### src/rtl/count_block_accumulator.sv
// Accumulates N upstream 3-bit counts (dav_/rfd handshake) into a block sum and max,
// then presents each block result downstream as a dav_out_/rfd_out producer.
module count_block_accumulator #(
    parameter int unsigned N  = 8,
    parameter int unsigned SW = 6,
    parameter int unsigned CW = 4
) (
    input  logic          clock,
    input  logic          reset_,
    input  logic          dav_,
    output logic          rfd,
    input  logic [2:0]    c,
    input  logic          rfd_out,
    output logic          dav_out_,
    output logic [SW-1:0] sum,
    output logic [2:0]    max
);

    typedef enum logic [2:0] {
        S_IDLE = 3'd0,
        S_ACK  = 3'd1,
        S_OUT1 = 3'd2,
        S_OUT2 = 3'd3
    } state_e;

    state_e          state_q, state_d;
    logic            rfd_q, rfd_d;
    logic            dav_out_q, dav_out_d;
    logic [SW-1:0]   sum_q, sum_d;
    logic [2:0]      max_q, max_d;
    logic [SW-1:0]   acc_q, acc_d;
    logic [2:0]      mx_q, mx_d;
    logic [CW-1:0]   cnt_q, cnt_d;

    // Next-state and next-output logic; sum/max only move on entry to S_OUT1.
    always_comb begin
        state_d   = state_q;
        rfd_d     = rfd_q;
        dav_out_d = dav_out_q;
        sum_d     = sum_q;
        max_d     = max_q;
        acc_d     = acc_q;
        mx_d      = mx_q;
        cnt_d     = cnt_q;
        case (state_q)
            S_IDLE: begin
                rfd_d = 1'b1;
                if (!dav_) begin
                    acc_d   = acc_q + SW'(c);
                    mx_d    = (c > mx_q) ? c : mx_q;
                    cnt_d   = cnt_q + CW'(1);
                    rfd_d   = 1'b0;
                    state_d = S_ACK;
                end
            end
            S_ACK: begin
                if (dav_) begin
                    if (cnt_q == CW'(N)) begin
                        sum_d     = acc_q;
                        max_d     = mx_q;
                        dav_out_d = 1'b0;
                        state_d   = S_OUT1;
                    end else begin
                        rfd_d   = 1'b1;
                        state_d = S_IDLE;
                    end
                end
            end
            S_OUT1: begin
                if (!rfd_out) begin
                    dav_out_d = 1'b1;
                    state_d   = S_OUT2;
                end
            end
            S_OUT2: begin
                if (rfd_out) begin
                    acc_d   = '0;
                    mx_d    = '0;
                    cnt_d   = '0;
                    rfd_d   = 1'b1;
                    state_d = S_IDLE;
                end
            end
            default: begin
                rfd_d     = 1'b1;
                dav_out_d = 1'b1;
                state_d   = S_IDLE;
            end
        endcase
    end

    always_ff @(posedge clock or negedge reset_) begin
        if (!reset_) begin
            state_q   <= S_IDLE;
            rfd_q     <= 1'b1;
            dav_out_q <= 1'b1;
            sum_q     <= '0;
            max_q     <= '0;
            acc_q     <= '0;
            mx_q      <= '0;
            cnt_q     <= '0;
        end else begin
            state_q   <= state_d;
            rfd_q     <= rfd_d;
            dav_out_q <= dav_out_d;
            sum_q     <= sum_d;
            max_q     <= max_d;
            acc_q     <= acc_d;
            mx_q      <= mx_d;
            cnt_q     <= cnt_d;
        end
    end

    assign rfd      = rfd_q;
    assign dav_out_ = dav_out_q;
    assign sum      = sum_q;
    assign max      = max_q;

endmodule

### config.mk
export PLATFORM = ihp-sg13g2
export DESIGN_NAME = count_block_accumulator
export DESIGN_NICKNAME = d
export VERILOG_FILES = /design/src/rtl/count_block_accumulator.sv
export SDC_FILE = /design/constraint.sdc
export NUM_CORES = 1
export LEC_CHECK = 0
export ABC_AREA = 1
export ABC_CLOCK_PERIOD_IN_PS = 2250
export BUFFER_PORTS_ARGS = -buffer_cell sg13g2_buf_2
export CAP_MARGIN = 20
export CORE_MARGIN = 20
export CORE_UTILIZATION = 38
export DETAILED_ROUTE_END_ITERATION = 8
export HOLD_SLACK_MARGIN = 0.08
export MAX_ROUTING_LAYER = Metal4
export PLACE_DENSITY = 0.61
export SETUP_SLACK_MARGIN = 0.5
export SLEW_MARGIN = 5
export SYNTH_ARGS = -nofsm -noshare
export SYNTH_HDL_FRONTEND = slang
export SYNTH_SLANG_ARGS = --single-unit
### constraint.sdc
create_clock -name clock -period 2.25 [get_ports clock]
set_input_delay 0.3375 -clock clock [delete_from_list [all_inputs] [get_ports clock]]
set_output_delay 0.3375 -clock clock [all_outputs]
set_load 0.05 [all_outputs]
# --- Word level (Yosys, flattened, before mapping) ---
# Cells that the tools add are included.
# Widths: inputs -> output; s select.
totals:
  latch_bits: 0
  n_memories: 0
  mem_bits_rw: 0
  wordCells: 57
  rom_bits: 0
  ff_bits: 27
  in_bits: 7
  out_inout_bits: 11
op_classes:
  n_lt_le_gt_ge: 1
  addsub: 2
  n_shift: 0
  n_eq_ne: 11
  bitwise_logic: 2
  mul: 0
  div_mod_pow: 0
  muxes: 24
  reduce_logical: 9
op_table:
  columns: ["operator", "count"]
  rows:
  - ["$mux 3", 6]
  - ["$reduce_and 4->1", 4]
  - ["$ne 2x2->1 const B", 7]
  - ["$mux 6", 2]
  - ["$pmux 3 s4", 1]
  - ["$pmux 6 s2", 1]
  - ["$mux 4", 2]
  - ["$pmux 4 s2", 1]
  - ["$mux 1", 7]
  - ["$add 6x3->6", 1]
  - ["$eq 3x2->1 const B", 2]
  - ["$pmux 3 s2", 1]
  - ["$reduce_and 3->1", 2]
  - ["$add 4x1->4 const B", 1]
  - ["$eq 4x4->1 const B", 1]
  - ["$pmux 1 s4", 1]
  - ["$eq 3x1->1 const B", 1]
  - ["$gt 3x3->1", 1]
  - ["$logic_not 3->1", 1]
  - ["$pmux 1 s3", 1]
  - ["$mux 2", 1]
  - ["$not 1->1", 2]
  - ["$reduce_bool 2->1", 1]
  - ["$reduce_or 2->1", 1]

# --- Logic depth before layout (Yosys ltp) ---
# Gate-level depths: netlist of run 1.
depth:
  word_depth: 4
  mapped_depth: 9
  depth_no_buf: 9

# --- Least setup slack after synthesis of run 1 ---
# No wires, ideal clock.
synth_timing:
  path_type: "in2reg"
  startpoint: "input c[0]"
  endpoint: "register acc_q[5]"
  cell_stages: 8
  setup_ns: 0.120
  t_arrival_ns: 0.864
  setup_slack_ns: 1.265
  required_ns: 2.130
  n_path_buf: 0
  cell_sequence: "nand2_2 > o21ai_1 > nand2_1 > nand2_2 > nand3_1 > nand2_1 > nand2_1 > nor2b_1"
synth_between:
  elab_chain_cells: 3
synth_rtl:
  columns: ["element", "line", "source"]
  rows:
  - ["start: declaration", "12", "input logic [2:0] c,"]
  - ["$add 6x3->6", "49", "acc_d = acc_q + SW'(c);"]
  - ["$mux 6", "48", "if (!dav_) begin"]
  - ["$pmux 6 s2", "45", "case (state_q)"]
  - ["end signal: assignment", "99", "acc_q <= '0;"]
  - ["end signal: assignment", "108", "acc_q <= acc_d;"]
  - ["end: declaration", "31", "logic [SW-1:0] acc_q, acc_d;"]
# No other way between the ends. The select of a mux whose other input is x is not followed.
# A chain may end at the register's enable or synchronous reset.

# --- Worst setup path after layout of run 1 ---
layout_timing:
  startpoint: "register state_q[0]"
  endpoint: "register mx_q[2]"
layout_between:
  elab_chain_cells: 3
layout_rtl:
  columns: ["element", "line", "source"]
  rows:
  - ["start: declaration", "26", "state_e state_q, state_d;"]
  - ["start signal: assignment", "103", "state_q <= state_d;"]
  - ["$eq 3x2->1 / $logic_not 3->1 (equally long branches)", "45", null]
  - ["$ne 2x2->1 (no line) / $reduce_bool 2->1 (equally long branches)", null, null]
  - ["$reduce_and 4->1 (no line)", null, null]
  - ["end signal: assignment", "109", "mx_q <= mx_d;"]
  - ["end: declaration", "32", "logic [2:0] mx_q, mx_d;"]
# Several ways; a longest one is shown, not always the timed one.

==> results.md, run 1 <==
- Status: complete, no violations
- Critical Path Source Type: flop
- Synth cell types: 23
- Ys Warns: 1
- Number of global-route vias before repair: 1035
- R2R Setup Slk: around 0.95 ns
- Hold/Removal Path Class: reg2reg
- Measured slew at the worst slew-check pin: 0.230 ns
- Final instance area: 2570 um2
- Metal2 WL: 1.78 mm
- Core footprint: 5580 um2
- Hold Buf Count CTS: 0
- Beginning of the worst hold path: sum[0]$_DFFE_PN0P_
- Max-fanout violation count: 0
- Clock latency on the worst-skew pair: between 0.15 and 0.2 ns
- Initial DRC Count: 40
- Wire length on Metal4: slightly below 70 um
- Slew HR: ~90%
- Critical path arrival: ~1.4 ns
- Reg2reg end: mx_q[2]$_DFFE_PN0P_
- Synth area leaders: dfrbpq_1 (55%), nand2_1 (8.5%), o21ai_1 (7.0%)
- Largest area contributor in the netlist: dfrbpq_1
- Post-CTS setup repair buffer count: 0
- Clk sinks: 26
- Detailed-route via count: 990
- P per Cell Area: 624 nW/um2
- Die Height: 118 um
- Nets: 182
- RSZ-0062 raised after global routing: no
- CTS Root Cell: buf_4
- Antenna-violating nets left: 0
- Placer Congestion: 0.601
- Top cell type's share of synthesized area: 55.0%
- Crit path max fanout: 7
- Sum of negative setup slack: 0 ns
- N_taps: 0
- Initial core utilization: 41.5%
- Vias per cell: 5.66
- Post_cts resized: 0
- Remaining global-route overflow: 0
- Static leakage: 197 nW
- Initial antenna violation count: 0
- Routed WL per cell: 20.7 um
- Critical path type: reg2reg
- Total GRT Usage: 5.38%
- Seq/Total Area, Yosys: 55.0%
- First-pass GRT wire length: 6.01 mm
- CTS tree: built
- Mapped Area: 2320 um2
- Number of setup violations in the final report: 0
- Row count: 19
- Crit share post-route: between 50% and 60%
- # diodes: 0
- Ys flop type: dfrbpq_1
- CTS Buf Count: 5
- Layout cell share with drive strength beyond 1: between 15 and 20%
- Bufs on Longest Clock Path: 2
- Hold Path Sink: sum[0]$_DFFE_PN0P_
- Post-Synthesis Cells: around 150
- Clock Skew: between 0.006 and 0.007 ns
- IO Port Bufs: 17
- Final Hold Viols: 0
- Reg2Reg Launch Point: state_q[0]$_DFFE_PN0P_
- Worst setup path startpoint: state_q[0]$_DFFE_PN0P_
- Max Cap Viol: 0
- Largest net degree at the start of global routing: 9
- Synthesized Nets: 152
- Die X: 118 um
- Critical path required time: about 2.3 ns
- Pre-antenna DRT Iters: 4
- Most frequent cell after synthesis: nand2_1
- # IOs: 18
- DR DRC count: 0
- Dpl cell area: 2490 um2
- Clock-pin slew on the worst setup and hold paths: approximately 0.05 ns
- H-tree levels: 2
- Worst Hold Path Cells: 2
- Fin. max-slew vios: 0
- Yosys reg bits: 26
- Final HPWL DP: 2.83 mm
- Top cells by count, synth: nand2_1 (27), dfrbpq_1 (26), inv_1 (19), o21ai_1 (18), nor2_1 (11)
- Worst reg-to-reg path cell count: 8
- Die area: 13900 um2
- Fill cell count: between 300 and 400
- Mapped Avg Cell Area: about 16 um2
- Setup crit end kind: flop
- Post-route minimum period: 1.30 ns
- Area Growth Syn to Fin: 11.1%
- Routed wire length on Metal3: approximately 1.8 mm
- Worst vdd rail ir drop: 3.02 mV
- Routed Wire Length: 3.62 mm
- F_max: 0.771 GHz
==> routing by layer <==
layer | GRT usage [%] | share of wire [%] | up-vias
Metal3 | 6.75 | 49 | 11
Metal1 | - | - | 545
Metal5 | - | 0 | -
Metal2 | 8.94 | 49 | 434
Metal4 | 0 | 1.9 | 0
==> kinds of logic after synthesis <==
| group | Yosys count | share of synthesized area, % |
|---|---|---|
| AO/OA/AOI/OAI | 28 | 11.1 |
| XOR/XNOR | 2 | 1.25 |
| buffers and inverters | 23 | 7.05 |
| flip-flops | 26 | 55.0 |
| multiplexers | 3 | 2.35 |
| AND/OR/NAND/NOR | 63 | 23.3 |
==> worst max path at each step <==
stage,end,slack [ns],cells past startpoint
finish,mx_q[2]$_DFFE_PN0P_,0.95,8
floorplan,acc_q[5]$_DFFE_PN0P_,1.27,8
global route,mx_q[2]$_DFFE_PN0P_,0.82,9
detailed placement,mx_q[2]$_DFFE_PN0P_,0.94,11
CTS,mx_q[2]$_DFFE_PN0P_,0.95,8
global placement,mx_q[0]$_DFFE_PN0P_,0.98,10
==> placed cells by master (no fill, tap or decap), drive strengths merged, types with 3 or more instances in the layout <==
cell type  netlist  routed
nand2           33      33
dfrbpq          26      26
buf              2      30
nor3             3       3
nor2b            3       3
nor2            14      14
nand2b           3       3
a21oi            8       8
mux2             3       3
o21ai           18      18
inv             21      23
==> flip-flops by register name, indices dropped and copies added, names as in the netlist <==
| name | count |
|---|---|
| acc_q | 6 |
| cnt_q | 4 |
| dav_out_ | 1 |
| max | 3 |
| mx_q | 3 |
| rfd | 1 |
| state_q | 2 |
| sum | 6 |
==> layout make-up <==
cell class	count	area [um2]	area share (%)
flip-flops and latches	26	1270	49.5
multi-input cells	96	880	34.2
repair buffers	25	212	8.25
inverters	21	125	4.86
clock buffers	5	72.6	2.82
clock inverters	2	10.9	0.423
==> report_power, final <==
group,total [mW],internal (mW),switching (mW)
logic,0.468,0.159,0.309
registers,0.955,0.876,0.0795
clock network,0.183,0.0849,0.0976
==> critical path, cell delays in order, from the launching register on <==
cell and delay, ns:
dfrbpq_1 0.26, nand2_2 0.15, nor2_2 0.14, nor2_2 0.08
inv_4 0.04, buf_1 0.12, buf_1 0.16, nand2_2 0.12
o21ai_1 0.10
==> through the flow <==
step                cells  hold WS, ns  power [mW]  setup slack [ns]  utilization, %
floorplan             145        0.268        1.31              1.27               -
global placement      168        0.278        1.43             0.982            44.6
detailed placement    168        0.282        1.43             0.937            44.6
CTS                   175        0.296        1.62             0.949            46.1
global route          175        0.308        1.70             0.817            46.1
finish                175        0.289        1.61             0.952            46.1
Note: power is estimated with default switching activity, not from simulation.
==> run 2: changes to the inputs <==
Settings changed: ABC_CLOCK_PERIOD_IN_PS 2250 to 1040, PLACE_DENSITY 0.61 to 0.64.
Clock period 2.25 ns to 1.04 ns, I/O delays scaled along.
==> run 2 against run 1 <==
  * Sequential power increased by 120%
  * Routed wire length increased by 36%
  * Worst setup slack worse by 0.89 ns
  * Die area unchanged
  * Clock power up 130%
  * Via count rose by 23%
  * Sequential share of layout area down 10 points
  * First-iteration DRC count up 18%
  * Clock skew shrank 0.0016 ns
  * Critical endpoint is now acc_q[5]$_DFFE_PN0P_
  * Largest cell class unchanged
==> results.md, run 2 (synthesis gave the netlist of run 1 again) <==
- Comb pwr share: between 40% and 50%
- Routed WL per cell: 22.2 um
- Clock latency on the worst-skew pair: around 0.2 ns
- Die Height: 118 um
- Fin. max-slew vios: 0
- First-pass GRT wire length: 7.52 mm
- Row count: 19
- RSZ-0062 raised after global routing: yes
- Antenna-violating nets left: 0
- Core footprint: roughly 5600 um2
- Most frequent cells in the layout: buf_1 (45), nand2_1 (22), o21ai_1 (18)
- Vias per cell: 5.49
- Critical path arrival: 1.05 ns
- Max Cap Viol: 0
- Detailed-route via count: 1218
- Switching Share: 31.1%
- Routed Wire Length: just under 5 mm
- Critical Path Source Type: flop
- CTS tree: built
- Crit share post-route: between 90% and 100%
- Area Growth Syn to Fin: 43.4%
- Largest net degree at the start of global routing: 9
- Sw power: 1.34 mW
- Hold/Removal Path Class: in2reg
- Initial DRC Count: 47
- Die area: roughly 14000 um2
- Crit path max fanout: 8
- # diodes: 0
- IO Port Bufs: 17
- Total GRT Usage: 6.77%
- Bufs on Longest Clock Path: 2
- Max-fanout violation count: 0
- Die X: about 120 um
- Worst vdd rail ir drop: 15.1 mV
- Status: complete, no violations
- Static leakage: 167 nW
- Tot Pwr: 4.31 mW
- Int Power: just under 3 mW
- Routed wire length on Metal3: 1.82 mm
- CTS Root Cell: buf_4
- Placer Congestion: 0.586
- Critical path type: reg2reg
- Wire length on Metal4: 174 um
- Slew HR: between 90% and 100%
- Clk sinks: 26
- Most common cell after layout, fill and taps aside: buf_1
- Final worst slack: about 0.06 ns
- Initial antenna violation count: 0
- Final Hold Viols: 0
- Dpl ws: 0.0580 ns
- Clock-pin slew on the worst setup and hold paths: 0.05 ns
- Setup crit end kind: flop
- Clock Skew: 0.00490 ns
- Final Core Density: 59.5%
- Remaining global-route overflow: 0
- Nets: 228
- Number of setup violations in the final report: 0
- CTS Buf Count: 5
- DR DRC count: 0
- Sum of negative setup slack: 0 ns
- F_max: between 1 and 1.5 GHz
- Critical path required time: approximately 1.1 ns
- Final HPWL DP: 3.04 mm
- Hold Buf Count CTS: 0
- Number of global-route vias before repair: ~1200
- Sequential power share: 49.4%
- N_taps: 0
- Measured slew at the worst slew-check pin: 0.219 ns
- P per Cell Area: 1300 nW/um2
- R2R Setup Slk: 0.06 ns
- Clock share of power: 9.7%
- Final Hold Slack: 0.155 ns
- H-tree levels: 2
- # IOs: 18
- Layout cell share with drive strength beyond 1: 37.8%
- Metal2 WL: about 2.9 mm
- Post-route minimum period: between 0.9 and 1 ns
- Initial core utilization: 41.5%
- Pre-antenna DRT Iters: 4
==> run 2: cell types whose count changed in the layout (fill, tap and decap cells not counted), moves of 6 or more <==
cell / previous run / this run
a21oi_1: 8 / 2
a21oi_2: 0 / 6
buf_1: 8 / 45
buf_2: 17 / 11
buf_8: 0 / 15
dfrbpq_1: 26 / 11
dfrbpq_2: 0 / 15
==> run 2: worst max-delay path, cell delays in order, from the launching register on <==
cell	delay, ns
dfrbpq_2	0.24
nand2_2	0.09
nor2_2	0.09
nor2_2	0.06
inv_4	0.06
nand3_1	0.12
nand2_1	0.05
nand2_1	0.06
nor2b_1	0.08
==> run 2: timing repair <==
action | in CTS | in global routing
pin swaps | 21 | 16
cloned | 0 | 0
gates resized for setup | 53 | 19
setup buffers | 37 | 6
hold endpoints to repair | 0 | 0
setup endpoints to repair | 37 | 37
==> run 2: final timing paths <==
path / from / endpoint / cells after the start
min in group asynchronous: reset_ / acc_q[2]$_DFFE_PN0P_ / 1
worst min register to register: sum[5]$_DFFE_PN0P_ / sum[5]$_DFFE_PN0P_ / 2
max in group asynchronous: reset_ / sum[0]$_DFFE_PN0P_ / 2
worst min-delay path: c[0] / acc_q[0]$_DFFE_PN0P_ / 3
worst max-delay path: state_q[1]$_DFFE_PN0P_ / acc_q[5]$_DFFE_PN0P_ / 8
worst max register to register: state_q[1]$_DFFE_PN0P_ / acc_q[5]$_DFFE_PN0P_ / 8
==> run 2: power by group through the flow <==
stage	clock network [mW]	logic, mW	registers, mW
after floorplan	0	0.645	2.22
after global placement	0	1.03	2.09
after detailed placement	0	1.05	2.10
after CTS	0.433	1.57	2.11
after global routing	0.470	1.92	2.16
final	0.418	1.76	2.13
==> run 2: layer usage <==
metal,track usage (%),up-vias,share of wire (%)
Metal5,-,-,0
Metal4,0,0,3.5
Metal3,6.78,36,37
Metal2,13.5,539,60
Metal1,-,643,-
==> run 2: final cells by class <==
cell class / count / area, um2
Multi-Input combinational cell: 96 / 974
Clock buffer: 6 / 79.8
Fill cell: 305 / 2260
Clock inverter: 2 / 10.9
Inverter: 21 / 138
Sequential cell: 26 / 1300
Timing Repair Buffer: 71 / 818
==> run 2: metrics by stage <==
step | std cells | cell area, um2
2_1_floorplan | 145 | 2340
3_3_place_gp | 171 | 2540
3_5_place_dp | 171 | 2540
4_1_cts | 216 | 3170
5_1_grt | 222 | 3320
6_report | 222 | 3320
==> run 3: changes to the inputs <==
Settings changed: CTS_CLUSTER_SIZE from default to 8, PLACE_DENSITY 0.64 to default.
==> run 3 against run 2 <==
  * Worst setup slack got worse by 0.042 ns
  * Clock skew up 0.0025 ns
  * First-iteration DRC count increased by 81%
  * Design area up 3.3%
  * Global-route usage is 0.082 points lower
  * Power rose by 1.8%
  * Largest cell class unchanged
  * Highest routed layer unchanged
==> results.md, run 3 (synthesis gave the netlist of run 1 again) <==
- # diodes: 0
- Critical path type: reg2reg
- Routed Wire Length: 4.81 mm
- CP peak stage delay: approximately 0.22 ns
- Core footprint: 5580 um2
- # IOs: 18
- Critical path required time: 1.11 ns
- Die X: approximately 120 um
- Bufs on Longest Clock Path: 2
- Crit path max fanout: 6
- Initial antenna violation count: 0
- Final Hold Viols: 0
- Remaining global-route overflow: 0
- Area Growth Syn to Fin: 48.1%
- Critical path arrival: ~1.1 ns
- CP max stage cell: dfrbpq_2
- Crit share post-route: a little over nine tenths
- CTS Buf Count: 5
- DR DRC count: 0
- IO Port Bufs: 17
- Critical Path Source Type: flop
- Clock Skew: 0.00743 ns
- Slew HR: 93.8%
- Nets: about 240
- Vias per cell: 5.42
- Layout cell share with drive strength beyond 1: 41.0%
- Number of setup violations in the final report: 0
- Row count: 19
- Max-fanout violation count: 0
- Routed WL per cell: 21.0 um
- F_max: 0.978 GHz
- CTS Root Cell: buf_4
- Most common cell after layout, fill and taps aside: buf_1
- P per Cell Area: 1280 nW/um2
- Final worst slack: 0.0176 ns
- Hold/Removal Path Class: in2reg
- Number of global-route vias before repair: 1264
- Measured slew at the worst slew-check pin: 0.155 ns
- Die area: approximately 14000 um2
- Initial core utilization: between 40% and 50%
- Final HPWL DP: between 2 and 3 mm
- Fin. max-slew vios: 0
- Clock latency on the worst-skew pair: 0.19 ns
- Clk sinks: 26
- Fill cell count: ~280
- Pre-antenna DRT Iters: 4
- Max Cap Viol: 0
- Antenna-violating nets left: 0
- RSZ-0062 raised after global routing: yes
- Die Height: approximately 120 um
- Final Core Density: 61.4%
- Largest net degree at the start of global routing: 9
- Post-route minimum period: between 1 and 1.5 ns
- Detailed-route via count: approximately 1200
- Worst vdd rail ir drop: 18.5 mV
- Most frequent cells in the layout: buf_1 (45), nand2_1 (21), buf_8 (20)
- Crit path top cell by count: nand2_2
- CTS tree: built
- H-tree levels: 2
- Placer Congestion: 0.595
- Dpl ws: 0.0314 ns
- First-pass GRT wire length: 7.58 mm
- Critical path cell sequence: inv_4, nand2_2, nor4_2, nand2_2, buf_8, mux2_1
- Initial DRC Count: 85
- N_taps: 0
- Total GRT Usage: 6.68%
- Status: complete, no violations
- Clock-pin slew on the worst setup and hold paths: 0.05 ns
- R2R Setup Slk: around 0.018 ns
- Static leakage: ~170 nW
- Setup crit end kind: flop
==> run 3: cell types whose count changed in the layout (fill, tap and decap cells not counted), sizes merged <==
cell	before	now
buf	77	84
==> run 3: cell type report <==
cell class / instances / area (um2) / share of cell area, %
multi-input combinational: 96 / 989 / 28.8
timing repair buffer: 78 / 918 / 26.8
inverter: 21 / 134 / 3.91
sequential: 26 / 1300 / 37.9
clock buffer: 6 / 79.8 / 2.33
clock inverter: 2 / 10.9 / 0.317
==> run 3: power breakdown <==
group          total, mW  internal (mW)  switching (mW)
sequential          2.11           1.93           0.184
combinational       1.86          0.923           0.941
clock              0.413          0.195           0.219
==> run 3: worst paths after layout <==
| kind | startpoint | end | cells after the start |
|---|---|---|---|
| max | state_q[1]$_DFFE_PN0P_ | max[0]$_DFFE_PN0P_ | 6 |
| min | c[0] | acc_q[0]$_DFFE_PN0P_ | 3 |
| max reg2reg | state_q[1]$_DFFE_PN0P_ | max[0]$_DFFE_PN0P_ | 6 |
| min reg2reg | sum[2]$_DFFE_PN0P_ | sum[2]$_DFFE_PN0P_ | 2 |
| max in group asynchronous | reset_ | acc_q[2]$_DFFE_PN0P_ | 2 |
| min in group asynchronous | reset_ | cnt_q[0]$_DFFE_PN0P_ | 1 |
==> run 3: critical path: cells and delay by family, from the launching register on <==
kind,cells,cell delay (ns)
and+or+nand+nor,3,0.41
buffers and inverters,2,0.15
DFF,1,0.22
muxes,1,0.13
==> run 3: timing repair <==
action	in CTS	in global routing
setup endpoints to repair	37	37
gates resized for setup	66	13
setup buffers	39	12
pin swaps	19	12
hold buffers	0	0
gates cloned	0	0
==> run 3: per-layer routing <==
| layer | global-route usage [%] | wire length [um] | up-vias |
|---|---|---|---|
| Metal5 | - | 0 | - |
| Metal4 | 0 | 152 | 0 |
| Metal3 | 7.47 | 2130 | 25 |
| Metal2 | 12.3 | 2530 | 563 |
| Metal1 | - | - | 654 |
==> run 3: stage by stage <==
step	hold WS (ns)	std cells	power, mW	TNS, ns	area [um2]
after floorplan	0.253	145	2.87	0	2340
after global placement	0.276	170	3.15	0	2550
after detailed placement	0.280	170	3.18	0	2550
after CTS	0.157	217	4.24	0	3290
after global routing	0.159	229	4.62	-0.163	3430
final	0.169	229	4.39	0	3430
